Note: the PDK is modified. The flow below ran on ASAP7 with modified .lib files, in which the cells' delays, pin capacitances and power were randomly rescaled. The results are therefore not those of the original ASAP7. The other PDK files (.lef, .gds, wire RC) are unchanged.

===== config.mk =====
export PLATFORM = asap7
export DESIGN_NAME = jtpopeye_busarb_flat
export DESIGN_NICKNAME = d
export VERILOG_FILES = /design/src/rtl/jtpopeye_busarb_if.sv /design/src/rtl/jtpopeye_busarb.sv /design/src/flat_wrapper.sv
export SDC_FILE = /design/constraint.sdc
export NUM_CORES = 1
export LEC_CHECK = 0
export BC_NLDM_LIB_FILES = /design/modified/asap7sc7p5t_AO_RVT_FF_nldm_211120.lib /design/modified/asap7sc7p5t_INVBUF_RVT_FF_nldm_220122.lib /design/modified/asap7sc7p5t_OA_RVT_FF_nldm_211120.lib /design/modified/asap7sc7p5t_SIMPLE_RVT_FF_nldm_211120.lib /design/modified/asap7sc7p5t_SEQ_RVT_FF_nldm_220123.lib
export BUFFER_PORTS_ARGS = -buffer_cell BUFx4_ASAP7_75t_R
export CORE_MARGIN = 1.5
export CORE_UTILIZATION = 44
export CORNER = BC
export CTS_CLUSTER_DIAMETER = 50
export DETAILED_ROUTE_END_ITERATION = 12
export PLACE_DENSITY = 0.81
export RECOVER_POWER = 50
export SYNTH_ARGS = -nofsm -noshare
export SYNTH_HDL_FRONTEND = slang
export SYNTH_SLANG_ARGS = --single-unit

===== constraint.sdc =====
# times in ps, capacitances in fF
create_clock -name clk -period 140 [get_ports clk]
set_input_delay 14 -clock clk [delete_from_list [all_inputs] [get_ports clk]]
set_output_delay 14 -clock clk [all_outputs]
set_load 1 [all_outputs]

===== src/rtl/jtpopeye_busarb_if.sv =====
// Bundle of CPU, RAM and video-DMA signals around the bus arbiter.
// slave = arbiter side, master = the surrounding CPU/RAM/video logic.
interface jtpopeye_busarb_if #(parameter int AW = 11);
  logic          cpu_cen;
  logic          cpu_busy;
  logic          busrq_n;
  logic          busak_n;
  logic          cpu_hold;
  logic [9:0]    AD_DMA;
  logic          dma_cs;
  logic [7:0]    DD_DMA;
  logic [AW-1:0] cpu_addr;
  logic          cpu_we;
  logic [7:0]    cpu_din;
  logic [AW-1:0] ram_addr;
  logic          ram_we;
  logic [7:0]    ram_din;
  logic [7:0]    ram_dout;
  logic [9:0]    dma_cnt;

  modport slave (
    input  cpu_cen, cpu_busy, busrq_n, AD_DMA, dma_cs, cpu_addr, cpu_we, cpu_din, ram_dout,
    output busak_n, cpu_hold, DD_DMA, ram_addr, ram_we, ram_din, dma_cnt
  );
  modport master (
    output cpu_cen, cpu_busy, busrq_n, AD_DMA, dma_cs, cpu_addr, cpu_we, cpu_din, ram_dout,
    input  busak_n, cpu_hold, DD_DMA, ram_addr, ram_we, ram_din, dma_cnt
  );
endinterface


===== src/rtl/jtpopeye_busarb.sv =====
// Video DMA bus responder: stalls the Z80 at a machine-cycle gap, grants the
// bus with busak_n and steers main RAM to the DMA engine while granted.
module jtpopeye_busarb #(
  parameter int            AW       = 11,
  parameter logic [AW-1:0] DMA_BASE = 11'h400
)(
  input  logic clk,
  input  logic rst,
  jtpopeye_busarb_if.slave bus
);
  typedef enum logic [1:0] {IDLE, WAIT_GAP, GRANT, RELEASE} state_t;

  state_t        state, state_nx;
  logic          busrq_r;
  logic          grant_go, release_go;
  logic          dma_on;
  logic [AW-1:0] dma_addr;

  // RAM ownership follows the registered acknowledge, never the raw state
  assign dma_on       = ~bus.busak_n;
  assign dma_addr     = DMA_BASE + AW'(bus.AD_DMA);
  assign bus.ram_addr = dma_on ? dma_addr : bus.cpu_addr;
  assign bus.ram_we   = ~dma_on & bus.cpu_we;
  assign bus.ram_din  = bus.cpu_din;

  always_comb begin
    state_nx   = state;
    grant_go   = 1'b0;
    release_go = 1'b0;
    case (state)
      IDLE:     if (bus.cpu_cen && !busrq_r) state_nx = WAIT_GAP;
      WAIT_GAP: if (bus.cpu_cen) begin
                  if (busrq_r) state_nx = IDLE;
                  else if (!bus.cpu_busy) begin
                    state_nx = GRANT;
                    grant_go = 1'b1;
                  end
                end
      GRANT:    if (bus.cpu_cen && busrq_r) begin
                  state_nx   = RELEASE;
                  release_go = 1'b1;
                end
      RELEASE:  state_nx = IDLE;
      default:  state_nx = IDLE;
    endcase
  end

  always_ff @(posedge clk) begin
    if (rst) begin
      state        <= IDLE;
      busrq_r      <= 1'b1;
      bus.busak_n  <= 1'b1;
      bus.cpu_hold <= 1'b0;
      bus.DD_DMA   <= 8'd0;
      bus.dma_cnt  <= 10'd0;
    end else begin
      state   <= state_nx;
      busrq_r <= bus.busrq_n;
      if (grant_go)            bus.cpu_hold <= 1'b1;
      else if (state == RELEASE) bus.cpu_hold <= 1'b0;
      // ack lags the hold by one clk on entry, drops on the release edge itself
      bus.busak_n <= ~(state == GRANT && !release_go);
      if (dma_on && bus.dma_cs) bus.DD_DMA <= bus.ram_dout;
      if (grant_go)                  bus.dma_cnt <= 10'd0;
      else if (dma_on && bus.dma_cs) bus.dma_cnt <= bus.dma_cnt + 10'd1;
    end
  end
endmodule


===== src/flat_wrapper.sv =====
// flat-port wrapper written by rule: the top's interface ports become plain ports
module jtpopeye_busarb_flat 
#(
  parameter int            AW       = 11,
  parameter logic [AW-1:0] DMA_BASE = 11'h400
)
  (clk, rst, bus_cpu_cen, bus_cpu_busy, bus_busrq_n, bus_AD_DMA, bus_dma_cs, bus_cpu_addr, bus_cpu_we, bus_cpu_din, bus_ram_dout, bus_busak_n, bus_cpu_hold, bus_DD_DMA, bus_ram_addr, bus_ram_we, bus_ram_din, bus_dma_cnt);
  jtpopeye_busarb_if #(.AW(AW)) bus_i ();
  input  logic clk;
  input  logic rst;
  input wire logic [$bits(bus_i.cpu_cen)-1:0] bus_cpu_cen;
  input wire logic [$bits(bus_i.cpu_busy)-1:0] bus_cpu_busy;
  input wire logic [$bits(bus_i.busrq_n)-1:0] bus_busrq_n;
  input wire logic [$bits(bus_i.AD_DMA)-1:0] bus_AD_DMA;
  input wire logic [$bits(bus_i.dma_cs)-1:0] bus_dma_cs;
  input wire logic [$bits(bus_i.cpu_addr)-1:0] bus_cpu_addr;
  input wire logic [$bits(bus_i.cpu_we)-1:0] bus_cpu_we;
  input wire logic [$bits(bus_i.cpu_din)-1:0] bus_cpu_din;
  input wire logic [$bits(bus_i.ram_dout)-1:0] bus_ram_dout;
  output wire logic [$bits(bus_i.busak_n)-1:0] bus_busak_n;
  output wire logic [$bits(bus_i.cpu_hold)-1:0] bus_cpu_hold;
  output wire logic [$bits(bus_i.DD_DMA)-1:0] bus_DD_DMA;
  output wire logic [$bits(bus_i.ram_addr)-1:0] bus_ram_addr;
  output wire logic [$bits(bus_i.ram_we)-1:0] bus_ram_we;
  output wire logic [$bits(bus_i.ram_din)-1:0] bus_ram_din;
  output wire logic [$bits(bus_i.dma_cnt)-1:0] bus_dma_cnt;
  assign bus_i.cpu_cen = bus_cpu_cen;
  assign bus_i.cpu_busy = bus_cpu_busy;
  assign bus_i.busrq_n = bus_busrq_n;
  assign bus_i.AD_DMA = bus_AD_DMA;
  assign bus_i.dma_cs = bus_dma_cs;
  assign bus_i.cpu_addr = bus_cpu_addr;
  assign bus_i.cpu_we = bus_cpu_we;
  assign bus_i.cpu_din = bus_cpu_din;
  assign bus_i.ram_dout = bus_ram_dout;
  assign bus_busak_n = bus_i.busak_n;
  assign bus_cpu_hold = bus_i.cpu_hold;
  assign bus_DD_DMA = bus_i.DD_DMA;
  assign bus_ram_addr = bus_i.ram_addr;
  assign bus_ram_we = bus_i.ram_we;
  assign bus_ram_din = bus_i.ram_din;
  assign bus_dma_cnt = bus_i.dma_cnt;
  jtpopeye_busarb #(.AW(AW), .DMA_BASE(DMA_BASE)) u_core (.clk(clk), .rst(rst), .bus(bus_i));
endmodule

===== asap7_excerpts/config.mk =====
# From asap7/config.mk (excerpt)
# The design's config.mk overrides what is set with ?=.
export DONT_USE_CELLS          = *x1p*_ASAP7* *xp*_ASAP7*
export DONT_USE_CELLS          += SDF* ICG*
export IO_PLACER_H             ?= M4
export IO_PLACER_V             ?= M5
export PLACE_DENSITY ?= 0.60
export MIN_ROUTING_LAYER       ?= M2
export MIN_CLK_ROUTING_LAYER   ?= M4
export MAX_ROUTING_LAYER       ?= M7

===== asap7_excerpts/tech.lef =====
# From asap7/lef/asap7_tech_1x_201209.lef (excerpt)
LAYER M2
  TYPE ROUTING ;
  DIRECTION HORIZONTAL ;
  WIDTH 0.018 ;
  PITCH 0.045 0.036 ;
END M2
LAYER M3
  TYPE ROUTING ;
  DIRECTION VERTICAL ;
  PITCH 0.036 ;
  WIDTH 0.018 ;
END M3
LAYER M4
  TYPE ROUTING ;
  DIRECTION HORIZONTAL ;
  PITCH 0.048 ;
  WIDTH 0.024 ;
END M4
LAYER M5
  TYPE ROUTING ;
  DIRECTION VERTICAL ;
  PITCH 0.048 ;
  WIDTH 0.024 ;
END M5
LAYER M6
  TYPE ROUTING ;
  DIRECTION HORIZONTAL ;
  PITCH 0.064 ;
  WIDTH 0.032 ;
END M6
LAYER M7
  TYPE ROUTING ;
  DIRECTION VERTICAL ;
  PITCH 0.064 ;
  WIDTH 0.032 ;
  TYPE ROUTING ;
  DIRECTION VERTICAL ;
END M7
# From asap7/lef/asap7sc7p5t_28_R_1x_220121a.lef (excerpt)
SITE asap7sc7p5t
  CLASS CORE ;
  SIZE 0.054 BY 0.270 ;
END asap7sc7p5t

===== asap7_excerpts/setRC.tcl =====
# From asap7/setRC.tcl (excerpt)
# Resistance in kohm and capacitance in fF, per um of wire. Final timing uses extracted values instead.
set_layer_rc -layer M2 -resistance 4.62311E-02 -capacitance 1.84542E-01
set_layer_rc -layer M3 -resistance 3.63251E-02 -capacitance 1.53955E-01
set_layer_rc -layer M4 -resistance 2.03083E-02 -capacitance 1.89434E-01
set_layer_rc -layer M5 -resistance 1.93005E-02 -capacitance 1.71593E-01
set_layer_rc -layer M6 -resistance 1.18619E-02 -capacitance 1.76146E-01
set_layer_rc -layer M7 -resistance 1.25311E-02 -capacitance 1.47030E-01
set_wire_rc -signal -resistance 3.23151E-02 -capacitance 1.73323E-01
set_wire_rc -clock -resistance 5.13971E-02 -capacitance 1.44549E-01

===== asap7_excerpts/modified/cells.lib =====
/* modified .lib: these are not the original PDK's values */
/* An excerpt, not the whole library; the values are the modified ones that the flow read. It holds,
   for a selection of cell families, the type with the most total area after synthesis (run 1). Some
   cells of the worst setup path after layout (run 1) are included. Delay tables are given for some
   arcs of that path, cut to the rows and columns near its slews and loads. Of an arc's conditions,
   only those that set its delay on the path are kept. Further tables are examples, with their first
   few index points only. All files have the units and conditions of the first. Other cells,
   attributes and tables are omitted. */
/* /design/modified/asap7sc7p5t_AO_RVT_FF_nldm_211120.lib (modified) */
library (asap7sc7p5t_AO_RVT_FF_nldm_211120) {
  delay_model : table_lookup;
  capacitive_load_unit (1,ff);
  leakage_power_unit : "1pW";
  time_unit : "1ps";
  voltage_unit : "1V";
  nom_voltage : 0.77;
  lu_table_template (delay_template_7x7_x1) {
    variable_1 : input_net_transition;
    variable_2 : total_output_net_capacitance;
  }
  cell (AO21x1_ASAP7_75t_R) {
    area : 0.08748;
    leakage_power () {
      value : 124.663;
    }
    pin (Y) {
      direction : output;
      function : "(A1 * A2) + (B)";
      timing () {
        related_pin : "B";
        timing_sense : positive_unate;
        timing_type : combinational;
        when : "(!A1 * A2)";
        cell_fall (delay_template_7x7_x1) {
          index_1 ("5, 10, 20");
          index_2 ("0.72, 1.44");
          values ( \
            "14.5363, 16.6538", \
            "15.6177, 17.7368", \
            "17.6436, 19.7838" \
          );
        }
      }
    }
    pin (A1) {
      direction : input;
      capacitance : 0.483606;
      rise_capacitance : 0.483606;
      fall_capacitance : 0.477046;
    }
    pin (A2) {
      direction : input;
      capacitance : 0.494655;
      rise_capacitance : 0.494655;
      fall_capacitance : 0.494521;
    }
    pin (B) {
      direction : input;
      capacitance : 0.494881;
      rise_capacitance : 0.488918;
      fall_capacitance : 0.494881;
    }
  }
}
/* /design/modified/asap7sc7p5t_INVBUF_RVT_FF_nldm_220122.lib (modified) */
library (asap7sc7p5t_INVBUF_RVT_FF_nldm_211120) {
  lu_table_template (delay_template_7x7_x1) {
    variable_1 : input_net_transition;
    variable_2 : total_output_net_capacitance;
  }
  cell (BUFx2_ASAP7_75t_R) {
    area : 0.0729;
    leakage_power () {
      value : 97.416;
    }
    pin (Y) {
      direction : output;
      function : "A";
    }
    pin (A) {
      direction : input;
      capacitance : 0.565501;
      rise_capacitance : 0.565501;
      fall_capacitance : 0.565172;
    }
  }
  cell (BUFx6f_ASAP7_75t_R) {
    area : 0.1458;
    pin (Y) {
      direction : output;
      function : "A";
      timing () {
        related_pin : "A";
        timing_sense : positive_unate;
        timing_type : combinational;
        cell_fall (delay_template_7x7_x1) {
          index_1 ("20, 40");
          index_2 ("2.88, 5.76");
          values ( \
            "17.5914, 19.3506", \
            "22.3145, 24.1713" \
          );
        }
      }
    }
    pin (A) {
      direction : input;
      capacitance : 1.3065;
      rise_capacitance : 1.3065;
      fall_capacitance : 1.30303;
    }
  }
  cell (INVx1_ASAP7_75t_R) {
    area : 0.04374;
    leakage_power () {
      value : 60.0138;
    }
    pin (Y) {
      direction : output;
      function : "!A";
      timing () {
        related_pin : "A";
        timing_sense : negative_unate;
        timing_type : combinational;
        cell_rise (delay_template_7x7_x1) {
          index_1 ("5, 10");
          index_2 ("0.72, 1.44, 2.88");
          values ( \
            "6.28063, 8.66876, 13.3451", \
            "8.06795, 10.7023, 15.3576" \
          );
        }
      }
    }
    pin (A) {
      direction : input;
      capacitance : 0.629019;
      rise_capacitance : 0.628984;
      fall_capacitance : 0.629019;
    }
  }
}
/* /design/modified/asap7sc7p5t_OA_RVT_FF_nldm_211120.lib (modified) */
library (asap7sc7p5t_OA_RVT_FF_nldm_211120) {
  lu_table_template (delay_template_7x7_x1) {
    variable_1 : input_net_transition;
    variable_2 : total_output_net_capacitance;
  }
  cell (OA211x2_ASAP7_75t_R) {
    area : 0.11664;
    leakage_power () {
      value : 190.075;
    }
    pin (Y) {
      direction : output;
      function : "(A1 * B * C) + (A2 * B * C)";
      timing () {
        related_pin : "A1";
        timing_sense : positive_unate;
        timing_type : combinational;
        cell_rise (delay_template_7x7_x1) {
          index_1 ("5, 10");
          index_2 ("1.44, 2.88, 5.76");
          values ( \
            "12.7769, 14.6807, 17.825", \
            "13.7139, 15.5546, 18.714" \
          );
        }
      }
    }
    pin (A1) {
      direction : input;
      capacitance : 0.503284;
      rise_capacitance : 0.499074;
      fall_capacitance : 0.503284;
    }
    pin (A2) {
      direction : input;
      capacitance : 0.53049;
      rise_capacitance : 0.530162;
      fall_capacitance : 0.53049;
    }
    pin (B) {
      direction : input;
      capacitance : 0.406426;
      rise_capacitance : 0.406426;
      fall_capacitance : 0.400171;
    }
    pin (C) {
      direction : input;
      capacitance : 0.415953;
      rise_capacitance : 0.415953;
      fall_capacitance : 0.408402;
    }
  }
}
/* /design/modified/asap7sc7p5t_SIMPLE_RVT_FF_nldm_211120.lib (modified) */
library (asap7sc7p5t_SIMPLE_RVT_FF_nldm_250407) {
  lu_table_template (delay_template_7x7) {
    variable_1 : input_net_transition;
    variable_2 : total_output_net_capacitance;
  }
  power_lut_template (power_template_7x7) {
    variable_1 : input_transition_time;
    variable_2 : total_output_net_capacitance;
  }
  cell (AND2x2_ASAP7_75t_R) {
    area : 0.08748;
    cell_leakage_power : 105.098;
    leakage_power () {
      value : 105.098;
    }
    pin (Y) {
      direction : output;
      function : "(A * B)";
      timing () {
        related_pin : "A";
        timing_sense : positive_unate;
        timing_type : combinational;
        cell_fall (delay_template_7x7) {
          index_1 ("5, 10");
          index_2 ("1.44, 2.88");
          values ( \
            "14.641, 16.8746", \
            "16.3249, 18.5586" \
          );
        }
      }
      internal_power () {
        related_pin : "B";
        rise_power (power_template_7x7) {
          index_1 ("5, 10");
          index_2 ("1.44, 2.88");
          values ( \
            "0.612122, 0.632563", \
            "0.602867, 0.620734" \
          );
        }
      }
    }
    pin (A) {
      direction : input;
      capacitance : 0.452422;
      rise_capacitance : 0.452422;
      fall_capacitance : 0.443389;
    }
    pin (B) {
      direction : input;
      capacitance : 0.461609;
      rise_capacitance : 0.460911;
      fall_capacitance : 0.461609;
    }
  }
  cell (NAND2x1_ASAP7_75t_R) {
    area : 0.08748;
    cell_leakage_power : 108.074;
    leakage_power () {
      value : 108.074;
    }
    pin (Y) {
      direction : output;
      function : "(!A) + (!B)";
      timing () {
        related_pin : "A";
        timing_sense : negative_unate;
        timing_type : combinational;
        cell_rise (delay_template_7x7) {
          index_1 ("5, 10");
          index_2 ("0.72, 1.44");
          values ( \
            "5.66111, 7.12276", \
            "6.85761, 8.32799" \
          );
        }
      }
      internal_power () {
        related_pin : "B";
        rise_power (power_template_7x7) {
          index_1 ("5, 10");
          index_2 ("0.72, 1.44, 2.88");
          values ( \
            "0.409207, 0.447396, 0.482338", \
            "0.373221, 0.406354, 0.444892" \
          );
        }
      }
    }
    pin (A) {
      direction : input;
      capacitance : 1.14372;
      rise_capacitance : 1.14372;
      fall_capacitance : 1.10803;
    }
    pin (B) {
      direction : input;
      capacitance : 1.14538;
      rise_capacitance : 1.14368;
      fall_capacitance : 1.14538;
    }
  }
  cell (OR3x1_ASAP7_75t_R) {
    area : 0.08748;
    cell_leakage_power : 137.605;
    leakage_power () {
      value : 137.605;
    }
    pin (Y) {
      direction : output;
      function : "(A) + (B) + (C)";
      timing () {
        related_pin : "A";
        timing_sense : positive_unate;
        timing_type : combinational;
        cell_rise (delay_template_7x7) {
          index_1 ("5, 10");
          index_2 ("0.72, 1.44");
          values ( \
            "7.78871, 9.41156", \
            "8.88592, 10.5108" \
          );
        }
      }
    }
    pin (A) {
      direction : input;
      capacitance : 0.509882;
      rise_capacitance : 0.509882;
      fall_capacitance : 0.508924;
    }
    pin (B) {
      direction : input;
      capacitance : 0.478286;
      rise_capacitance : 0.469139;
      fall_capacitance : 0.478286;
    }
    pin (C) {
      direction : input;
      capacitance : 0.504089;
      rise_capacitance : 0.493867;
      fall_capacitance : 0.504089;
    }
  }
  cell (XNOR2x2_ASAP7_75t_R) {
    area : 0.16038;
    cell_leakage_power : 177.52;
    leakage_power () {
      value : 177.52;
    }
    pin (Y) {
      direction : output;
      function : "(A * B) + (!A * !B)";
      timing () {
        related_pin : "A";
        timing_sense : non_unate;
        timing_type : combinational;
        cell_rise (delay_template_7x7) {
          index_1 ("5, 10");
          index_2 ("1.44, 2.88, 5.76");
          values ( \
            "19.6985, 21.8526, 25.7198", \
            "20.7962, 22.9553, 26.8187" \
          );
        }
      }
    }
    pin (A) {
      direction : input;
      capacitance : 0.876614;
      rise_capacitance : 0.871422;
      fall_capacitance : 0.876614;
    }
    pin (B) {
      direction : input;
      capacitance : 0.821615;
      rise_capacitance : 0.821615;
      fall_capacitance : 0.743756;
    }
  }
}
/* /design/modified/asap7sc7p5t_SEQ_RVT_FF_nldm_220123.lib (modified) */
library (asap7sc7p5t_SEQ_RVT_FF_nldm_220123) {
  lu_table_template (delay_template_7x7) {
    variable_1 : input_net_transition;
    variable_2 : total_output_net_capacitance;
  }
  power_lut_template (passive_power_template_7x1) {
    variable_1 : input_transition_time;
  }
  cell (DFFHQNx1_ASAP7_75t_R) {
    area : 0.2916;
    leakage_power () {
      value : 345.098;
    }
    pin (QN) {
      direction : output;
      function : "IQN";
    }
    pin (CLK) {
      direction : input;
      capacitance : 0.53767;
      rise_capacitance : 0.532972;
      fall_capacitance : 0.53767;
      internal_power () {
        when : "(!D * !QN)";
        fall_power (passive_power_template_7x1) {
          index_1 ("5, 10, 20");
          values ( \
            "0.854027, 0.847134, 0.840998" \
          );
        }
      }
    }
    pin (D) {
      direction : input;
      capacitance : 0.639991;
      rise_capacitance : 0.639991;
      fall_capacitance : 0.637834;
    }
    ff (IQN,IQNN) {
      clocked_on : "CLK";
      next_state : "!D";
    }
  }
  cell (DFFHQNx2_ASAP7_75t_R) {
    area : 0.30618;
    pin (QN) {
      direction : output;
      function : "IQN";
      timing () {
        related_pin : "CLK";
        timing_sense : non_unate;
        timing_type : rising_edge;
        cell_fall (delay_template_7x7) {
          index_1 ("20, 40");
          index_2 ("1.44, 2.88, 5.76");
          values ( \
            "31.8154, 34.755, 39.4517", \
            "34.6631, 37.6003, 42.2942" \
          );
        }
      }
    }
    pin (CLK) {
      direction : input;
      capacitance : 0.537618;
      rise_capacitance : 0.532937;
      fall_capacitance : 0.537618;
    }
    pin (D) {
      direction : input;
      capacitance : 0.6402;
      rise_capacitance : 0.6402;
      fall_capacitance : 0.638015;
    }
    ff (IQN,IQNN) {
      clocked_on : "CLK";
      next_state : "!D";
    }
  }
}

(results with the modified .lib)
Use of the excerpt's cells after synthesis (run 1):

Instances and area
* DFFHQNx1: count 23, area of all instances 6.707 µm²
* AND2x2: count 14, area of all instances 1.225 µm²
* NAND2x1: count 14, area of all instances 1.225 µm²
* OA211x2: count 10, area of all instances 1.166 µm²
* INVx1: count 25, area of all instances 1.094 µm²
* AO21x1: count 11, area of all instances 0.962 µm²
* BUFx2: count 12, area of all instances 0.875 µm²
* XNOR2x2: count 3, area of all instances 0.481 µm²
* OR3x1: count 5, area of all instances 0.437 µm²
* BUFx6f: count 2, area of all instances 0.292 µm²
* other types (11): count 26, area of all instances 2.741 µm²
* all cells: count 145, area of all instances 17.204 µm²

Worst setup path after layout (run 1), arc by arc:

Loads are pin plus wire capacitance. Wire resistance can move a delay away from a plain table lookup.

* path type: reg2out
* clock arrival at the launching flip-flop: 37.5 ps

Arc by arc
* DFFHQNx2: pins CLK -> QN, edges rise -> fall, input wire delay 0.0 ps, input slew 29.0 ps, load 4.92 fF, arc delay 39.2 ps
* BUFx6f: pins A -> Y, edges fall -> fall, input wire delay 0.4 ps, input slew 20.1 ps, load 3.81 fF, arc delay 17.9 ps
* AND2x2: pins A -> Y, edges fall -> fall, input wire delay 0.8 ps, input slew 8.3 ps, load 0.65 fF, arc delay 14.5 ps
* AO21x1: pins B -> Y, edges fall -> fall, input wire delay 0.1 ps, input slew 5.2 ps, load 1.31 fF, arc delay 16.3 ps
* BUFx4f: pins A -> Y, edges fall -> fall, input wire delay 0.2 ps, input slew 10.1 ps, load 1.18 fF, arc delay 14.2 ps

* arrival: 141.1 ps
* data required time: 126.0 ps
* slack: -15.1 ps

(results with the modified .lib)
==> results_dict.tcl, run 1 <==
set metrics [dict create \
    run_status "complete, but fails checks" \
    failed_checks "setup timing" \
    switching_power_uw 94.6 \
    critPathRequiredTime_ps 126 \
    synthFlopType "DFFHQNx1" \
    timing.critical_path.fanout_max 6 \
    insertedDiodeCount 0 \
    routedWlPerCell_um 1.67 \
    power.density_cell_area_nw_per_um2 17800 \
    timing.hold.ws_ps 2.38 \
    globalRouteTotalUtil_pct 6.33 \
    proportion_of_layout_cells_with_a_drive_suffix_above_1_pct 57.6 \
    antenna_left 0 \
    route.detailed.drc 0 \
    period_minus_slack_ps 155 \
    grt.overflow.total 0 \
    die_area_um2 85.6 \
    yosysTopAreaCellShare_pct 39.0 \
    cts_tree "built" \
    cp.arrival_ps 141 \
    power.share.sequential_pct 62.2 \
    synth_seq_area_share_pct 39.0 \
    worstSetupEndpointType "primary output" \
    floorplan.die.width_um 9.25 \
    cellInternalPower_uw 373 \
    grt_start_max_net_pins 17 \
    initial_core_util_pct 46.6 \
    max_clock_freq_mhz 6450 \
    timing.hold.worst.start "bus_cpu_busy" \
    drt_wl_total_um 435 \
    weighted_congestion_reported_at_the_end_of_routability_driven_placement 0.501 \
    power_frac_comb_pct 15.1 \
    post_synth_inst_count 145 \
    rows 22 \
    pwr-share-clk_pct 22.7 \
    place_ws_ps 15.5 \
    postSynthRegisterBits 23 \
    worst_slew_pin_tran_ps 38.0 \
    yosys_warnings 1 \
    dp_hpwl_um 361 \
    drt_pre_antenna_iters 2 \
    synth_common_cells "INVx1, DFFHQNx1, AND2x2, NAND2x1, BUFx2" \
    synth.avg_cell_area_um2 0.119 \
    via_count 1502 \
    synth.net_count 189 \
    post_synth_main_area_contributors "DFFHQNx1, AND2x2, NAND2x1" \
    htree_levels 1 \
    cts.sinks 23 \
    ctsLongestPathBuffers 2 \
    final_cell_count_no_fill 261 \
    maxCapViolations 0 \
    unrepaired_setup_endpoints_after_global_routing "true" \
    most_repeated_cell_in_the_gate_level_netlist_after_synthesis "INVx1" \
    area_delta_synth_final_pct 52.5 \
    synthesis.area_um2 17.2 \
    timing.max_slew.rel_slack_pct 88.1 \
    post-synth-top-area-cell "DFFHQNx1" \
    grt_pass1_wl_um 710 \
    path_class "reg2out" \
    crit_start "u_core.bus.busak_n" \
    floorplan.io_pins 84 \
    async_flop_share_pct 0 \
    fp.coreArea_um2 36.9 \
    post_layout_net_count 262 \
    fin_util_pct 71.1 \
    final.period_utilization_pct 111 \
    finalSetupViolations 11 \
    worstSkewPairLatency_ps 38 \
    first_global_vias 1563 \
    cp_cell_sequence "BUFx6f, AND2x2, AO21x1, BUFx4f" \
    place.port_buffers 67 \
    synth_cell_types 21 \
    drtIter0Drc 24 \
    die-height_um 9.25 \
    critical_path.reg2reg.startpoint "u_core.bus.busak_n" \
    crit_path_start_kind "flip-flop" \
    biggest_cell_delay_along_the_critical_path_ps 39 \
    slowest_cp_cell "DFFHQNx2" \
    ir_drop_v 0.00575 \
    netSwitchingFraction_pct 20.3 \
    ctsRootBufferMaster "BUFx2" \
    total_leakage_power_uw 0.0271 \
    drv_slew 0 \
    dp.cells 245 \
    finalClockSkew_ps 2.67 \
    clock_transition_at_the_register_clock_pins_on_the_worst_setup_and_hold_paths_after_cts_ps 29 \
    fin_ws_ps -15.1 \
    hold_viol 0 \
    hold_path_class "in2reg" \
    numCtsBuffers 3 \
    vias_per_cell 5.75 \
]
cell usage in the layout, fill, tap and decap left out, types with 3 or more instances in the layout:
cell type	synthesis	final
AND2x4	0	4
BUFx4	0	56
OAI21x1	4	4
AND3x1	7	7
NAND2x1	14	13
OR3x1	5	5
BUFx4f	0	11
OR5x1	3	3
INVx1	25	24
AO21x1	11	11
BUFx3	0	3
DFFHQNx1	23	22
BUFx2	12	14
AND2x2	14	10
OA211x2	10	10
OR2x2	3	3
XNOR2x2	3	3
critical path, delay by kind of cell (launching register included):
family | cells | cell delay (ps)
flip-flops | 1 | 39
AO/OA/AOI/OAI | 1 | 16
buffers and inverters | 2 | 32
AND/OR/NAND/NOR | 1 | 15
flip-flops by register name, summed over array words and instances (netlist names):
register and cells:
u_core.state 2, u_core.bus.dma_cnt 10, u_core.bus.busak_n 1, u_core.busrq_r 1
u_core.bus.cpu_hold 1, u_core.bus.DD_DMA 8
layer usage:
metal	track usage (%)	routed length, um	vias up	part of all wire (%)
M7	0	0	-	0
M6	0.146	0	4	0
M5	3.89	55	8	13
M4	2.86	32	64	7.4
M3	13.6	216	100	50
M2	10.4	129	717	30
M1	-	-	609	-
layout make-up:
cell class | instances | area [um^2]
multi-input cells | 83 | 8.54
clock buffers | 4 | 0.292
fillers | 201 | 10.7
flip-flops and latches | 23 | 6.72
inverters | 25 | 1.11
repair buffers | 82 | 8.28
well taps | 44 | 1.28
power by group through the flow:
| stage | Combinational, uW | Sequential, uW | Clock [uW] |
|---|---|---|---|
| 4_1_cts | 70.4 | 291 | 109 |
| 3_5_place_dp | 62.9 | 302 | 0 |
| 6_report | 70.4 | 291 | 106 |
| 3_3_place_gp | 62.2 | 302 | 0 |
| 5_1_grt | 73.1 | 291 | 114 |
| 2_1_floorplan | 23.8 | 302 | 0 |
through the flow:
| stage | TNS (ps) | cell area (um^2) | power, uW |
|---|---|---|---|
| CTS | -143 | 26.2 | 470 |
| detailed placement | 0 | 24.4 | 365 |
| global route | -197 | 26.2 | 478 |
| finish | -148 | 26.2 | 467 |
| floorplan | 0 | 17.2 | 326 |
| global placement | 0 | 24.4 | 364 |
final timing paths:
kind,endpoint,slack [ps],depth (start not counted)
max reg2reg,u_core.bus.dma_cnt[9],7,5
min reg2reg,u_core.bus.cpu_hold,31,1
min,u_core.bus.cpu_hold,2,3
max,bus_ram_addr[8],-15,4
cells by family (layout without fill, tap and decap cells):
group / count (synthesis) / after routing / share of synthesized area, %
buffers and inverters: 39 / 111 / 13.1
AND/OR/NAND/NOR: 52 / 52 / 27.5
flip-flops: 23 / 23 / 39.0
AO/OA/AOI/OAI: 28 / 28 / 17.5
XOR/XNOR: 3 / 3 / 2.80
timing repair:
| item | in CTS | in global routing |
|---|---|---|
| hold buffers | 10 | 0 |
| gates cloned | 1 | 0 |
| endpoints found under the hold margin | 12 | 0 |
| setup buffers | 1 | 0 |
| gates resized for setup | 20 | 2 |
| pin swaps | 4 | 1 |
| endpoints found under the setup margin | 13 | 14 |
No activity file was read; power rests on OpenSTA's default activity.
==> run 2: changes to the inputs <==
--- a/config.mk
+++ b/config.mk
@@ -14,6 +14,7 @@
 export DETAILED_ROUTE_END_ITERATION = 12
 export PLACE_DENSITY = 0.81
 export RECOVER_POWER = 50
+export SETUP_SLACK_MARGIN = 40.0
 export SYNTH_ARGS = -nofsm -noshare
 export SYNTH_HDL_FRONTEND = slang
 export SYNTH_SLANG_ARGS = --single-unit
(results with the modified .lib)
==> results_dict.tcl, run 2 (synthesis gave the netlist of run 1 again) <==
set metrics [dict create \
    run_status "complete, but fails checks" \
    failed_checks "setup timing" \
    cts_tree "built" \
    finalClockSkew_ps 2.87 \
    wirelength_m2_um 161 \
    ir_drop_v 0.00573 \
    timing.max_slew.rel_slack_pct 90.1 \
    fillers 168 \
    worstSkewPairLatency_ps 38 \
    drv_slew 0 \
    layout.cells.most_common_list "BUFx4, BUFx6f, BUFx3" \
    fin_ws_ps -16.5 \
    route.detailed.drc 0 \
    worst_slew_pin_tran_ps 31.6 \
    weighted_congestion_reported_at_the_end_of_routability_driven_placement 0.497 \
    final.period_utilization_pct 112 \
    max_clock_freq_mhz 6390 \
    first_global_vias 1731 \
    maxCapViolations 0 \
    worstSetupEndpointType "primary output" \
    critical_path_buffers_and_inverters 2 \
    numCtsBuffers 3 \
    biggest_cell_delay_along_the_critical_path_ps 39 \
    proportion_of_layout_cells_with_a_drive_suffix_above_1_pct 67.1 \
    grt_pass1_wl_um 858 \
    cts.sinks 23 \
    floorplan.io_pins 84 \
    place_ws_ps 19.4 \
    area_delta_synth_final_pct 77.1 \
    timing.critical_path.fanout_max 6 \
    critPathRequiredTime_ps 126 \
    floorplan.die.width_um 9.25 \
    die-height_um 9.25 \
    antenna_left 0 \
    cp.arrival_ps 143 \
    htree_levels 1 \
    fin_util_pct 82.6 \
    ctsLongestPathBuffers 2 \
    slowest_cp_cell "DFFHQNx2" \
    detailroute.wirelength.m4_um 60 \
    drt_wl_total_um 550 \
    largest_register_ff_count 10 \
    post_dp_cell_area_um2 24.5 \
    total_leakage_power_uw 0.0367 \
    via_count 1705 \
    fp.coreArea_um2 36.9 \
    globalRouteTotalUtil_pct 7.82 \
    rows 22 \
    layout_top_registers "u_core.bus.dma_cnt (10), u_core.bus.DD_DMA (8), u_core.state (2)" \
    grt.overflow.total 0 \
    drt_pre_antenna_iters 2 \
    insertedDiodeCount 0 \
    cp_cell_sequence "BUFx6f, AND2x4, AO21x1, BUFx4f" \
    routedWlPerCell_um 1.92 \
    cp_top_family "flip-flops" \
    finalSetupViolations 11 \
    wl_m3_um 260 \
    ctsRootBufferMaster "BUFx2" \
    unrepaired_setup_endpoints_after_global_routing "true" \
    grt_start_max_net_pins 13 \
    period_minus_slack_ps 157 \
    path_class "reg2out" \
    die_area_um2 85.6 \
    finish.instance_area_um2 30.5 \
    regMostFlops "u_core.bus.dma_cnt" \
    initial_core_util_pct 46.6 \
    drtIter0Drc 35 \
    dp_hpwl_um 382 \
    crit_path_start_kind "flip-flop" \
    hold_path_class "in2reg" \
    place.port_buffers 67 \
    hold_viol 0 \
    layout.cells.most_common "BUFx4" \
    clock_transition_at_the_register_clock_pins_on_the_worst_setup_and_hold_paths_after_cts_ps 31 \
    power.density_cell_area_nw_per_um2 15600 \
    post_layout_net_count 288 \
    fin_setup_tns_ps -152 \
    vias_per_cell 5.94 \
]
run 2: path summary, 6_finish.rpt:
check	start	end	slack, ps	depth (start not counted)
worst min-delay path	bus_cpu_busy	u_core.bus.cpu_hold	2	3
worst min register to register	u_core.state[0]	u_core.state[1]	42	2
worst max-delay path	u_core.bus.busak_n	bus_ram_addr[9]	-17	4
worst max register to register	u_core.bus.busak_n	u_core.bus.dma_cnt[6]	4	5
run 2: metal layers:
layer	part of all wire (%)	track usage [%]	up-vias
M1	-	-	661
M2	29	13.4	836
M3	47	16.1	126
M4	11	3.71	80
M5	12	5.15	2
M6	0	0.0729	0
M7	0	0	-
run 2: final cells by class:
class / instances / area [um^2] / share of cell area (%)
clock buffer: 4 / 0.292 / 0.957
tap: 44 / 1.28 / 4.21
timing repair inverter: 1 / 0.102 / 0.335
timing repair buffer: 107 / 11.8 / 38.6
sequential: 23 / 6.75 / 22.2
inverter: 25 / 1.33 / 4.35
multi-input combinational: 83 / 8.95 / 29.4
run 2: stage by stage:
| stage | hold slack (ps) | power [uW] | std cells |
|---|---|---|---|
| 2_1_floorplan | 11.1 | 327 | 145 |
| 3_3_place_gp | 28.0 | 365 | 245 |
| 3_5_place_dp | 28.0 | 366 | 245 |
| 4_1_cts | 1.17 | 474 | 285 |
| 5_1_grt | 1.41 | 484 | 287 |
| 6_report | 1.99 | 476 | 287 |
run 2: worst min-delay path, cell delays in order:
cell      delay, ps
BUFx4            16
OR4x1            10
AOI221x1         10
run 2: power by group:
group | internal (uW) | total [uW] | switching (uW)
Combinational | 52.4 | 73.8 | 21.4
Clock | 32.7 | 111 | 78.2
Sequential | 289 | 291 | 1.38
Total | 375 | 476 | 101
run 2: what timing repair did:
| item | 4_1_cts | 5_1_grt |
|---|---|---|
| endpoints found under the setup margin | 49 | 50 |
| gates resized for setup | 105 | 0 |
| pin swaps | 12 | 2 |
| endpoints found under the hold margin | 12 | 0 |
| hold buffers | 10 | 0 |
| setup buffers | 22 | 2 |
| cloned | 4 | 0 |
==> run 3: changes to the inputs <==
--- a/config.mk
+++ b/config.mk
@@ -12,6 +12,7 @@
 export CORNER = BC
 export CTS_CLUSTER_DIAMETER = 50
 export DETAILED_ROUTE_END_ITERATION = 12
+export MAX_ROUTING_LAYER = M5
 export PLACE_DENSITY = 0.81
 export RECOVER_POWER = 50
 export SETUP_SLACK_MARGIN = 40.0
(results with the modified .lib)
==> results_dict.tcl, run 3 (synthesis gave the netlist of run 1 again) <==
set metrics [dict create \
    layout_top_registers "u_core.bus.dma_cnt (10), u_core.bus.DD_DMA (8), u_core.state (2)" \
    drv_slew 0 \
    ctsLongestPathBuffers 2 \
    routedWlPerCell_um 1.88 \
    crit_path_start_kind "flip-flop" \
    post_layout_net_count 291 \
    fin_util_pct 81.4 \
    fin_ws_ps -12.5 \
    worstSetupEndpointType "primary output" \
    regMostFlops "u_core.bus.dma_cnt" \
    route.detailed.drc 0 \
    fin_setup_tns_ps -144 \
    place.port_buffers 67 \
    globalRouteTotalUtil_pct 10.0 \
    finish.instance_area_um2 30.0 \
    htree_levels 1 \
    worst_slew_pin_tran_ps 31.6 \
    finalPower_uw 472 \
    power_frac_comb_pct 15.0 \
    drt_pre_antenna_iters 2 \
    max_clock_freq_mhz 6560 \
    die_area_um2 85.6 \
    grt_start_max_net_pins 13 \
    pwr-share-clk_pct 23.5 \
    ctsRootBufferMaster "BUFx2" \
    timing.max_slew.rel_slack_pct 90.1 \
    proportion_of_layout_cells_with_a_drive_suffix_above_1_pct 69.9 \
    die-height_um 9.25 \
    timing.critical_path.fanout_max 11 \
    run_status "complete, but fails checks" \
    area_delta_synth_final_pct 74.5 \
    fp.coreArea_um2 36.9 \
    layout.cells.most_common_list "BUFx4, BUFx6f, BUFx3" \
    path_class "reg2out" \
    cp.arrival_ps 139 \
    weighted_congestion_reported_at_the_end_of_routability_driven_placement 0.538 \
    power.share.sequential_pct 61.6 \
    hold_path_class "in2reg" \
    maxCapViolations 0 \
    drtIter0Drc 18 \
    timing.reg2reg.setup_slack_ps -7 \
    finalClockSkew_ps 3.19 \
    layout.cells.most_common "BUFx4" \
    finalSetupViolations 15 \
    numCtsBuffers 3 \
    via_count 1698 \
    vias_per_cell 5.86 \
    cts_tree "built" \
    period_minus_slack_ps 153 \
    clock_transition_at_the_register_clock_pins_on_the_worst_setup_and_hold_paths_after_cts_ps 32 \
    switching_power_uw 98.5 \
    fillers 162 \
    multiInputGateArea_um2 8.37 \
    power.density_cell_area_nw_per_um2 15700 \
    largest_register_ff_count 10 \
    insertedDiodeCount 0 \
    cts.sinks 23 \
    timing.hold.ws_ps 1.27 \
    antenna_left 0 \
    grt.overflow.total 0 \
    cellInternalPower_uw 374 \
    worstSkewPairLatency_ps 38 \
    rows 22 \
    ir_drop_v 0.00561 \
    first_global_vias 1707 \
    floorplan.io_pins 84 \
    total_leakage_power_uw 0.0363 \
    unrepaired_setup_endpoints_after_global_routing "true" \
    failed_checks "setup timing" \
    area_used_by_sequential_logic_in_the_layout_um2 6.74 \
    post_dp_cell_area_um2 24.5 \
    drt_wl_total_um 544 \
    initial_core_util_pct 46.6 \
    grt_pass1_wl_um 843 \
    dp_hpwl_um 377 \
    final.period_utilization_pct 109 \
    netSwitchingFraction_pct 20.9 \
    hold_viol 0 \
    floorplan.die.width_um 9.25 \
    critPathRequiredTime_ps 126 \
]
run 3: changes by cell type in the layout (fill, tap and decap cells not counted), moves of 2 or more:
cell and change:
BUFx4 +12, INVx1 -7, INVx2 +7, AND2x2 +10
BUFx3 +2, BUFx4f -10, AND2x4 -10
run 3: cell type report:
type / count / area share, %
Timing Repair Buffer: 110 / 39.5
Multi-Input combinational cell: 83 / 27.9
Sequential cell: 23 / 22.4
Inverter: 25 / 4.71
Tap cell: 44 / 4.27
Clock buffer: 4 / 0.971
Timing Repair inverter: 1 / 0.243
run 3: layer usage:
layer / wire length (um) / vias to the layer above / share of wire (%) / GRT usage [%]
M7: 0 / - / 0 / -
M6: 0 / 0 / 0 / -
M5: 76 / 0 / 14 / 6.07
M4: 56 / 83 / 10 / 2.95
M3: 254 / 131 / 47 / 15.7
M2: 156 / 817 / 29 / 13.0
M1: - / 667 / - / -
run 3: repair_timing:
action | CTS | global route
setup endpoints to repair | 49 | 50
endpoints found under the hold margin | 12 | 0
cloned | 2 | 1
pin swaps | 2 | 0
setup buffers | 24 | 4
gates resized for setup | 76 | 1
hold buffers | 10 | 0
run 3: power groups by stage:
stage          clock (uW)  sequential, uW  combinational [uW]
6_report              111             291                70.6
3_3_place_gp            0             302                62.9
3_5_place_dp            0             302                63.7
5_1_grt               116             291                72.9
2_1_floorplan           0             302                24.4
4_1_cts               109             291                70.6
run 3: worst max-delay path, cell delays in order (launching register included):
cell and delay (ps):
DFFHQNx1 32, BUFx6f 18, AND2x2 15, AO21x1 15, BUFx4 20
run 3: worst paths after layout:
kind / start / to / cells past startpoint
min: rst / u_core.state[1] / 3
max reg2reg: u_core.bus.busak_n / u_core.bus.dma_cnt[3] / 7
min reg2reg: u_core.state[0] / u_core.state[1] / 2
max: u_core.bus.busak_n / bus_ram_addr[2] / 4
run 3: through the flow:
| step | worst slack [ps] | instances |
|---|---|---|
| after CTS | -12.0 | 285 |
| after floorplan | 21.8 | 145 |
| final | -12.5 | 290 |
| after detailed placement | 20.0 | 245 |
| after global routing | -16.6 | 290 |
| after global placement | 20.9 | 245 |
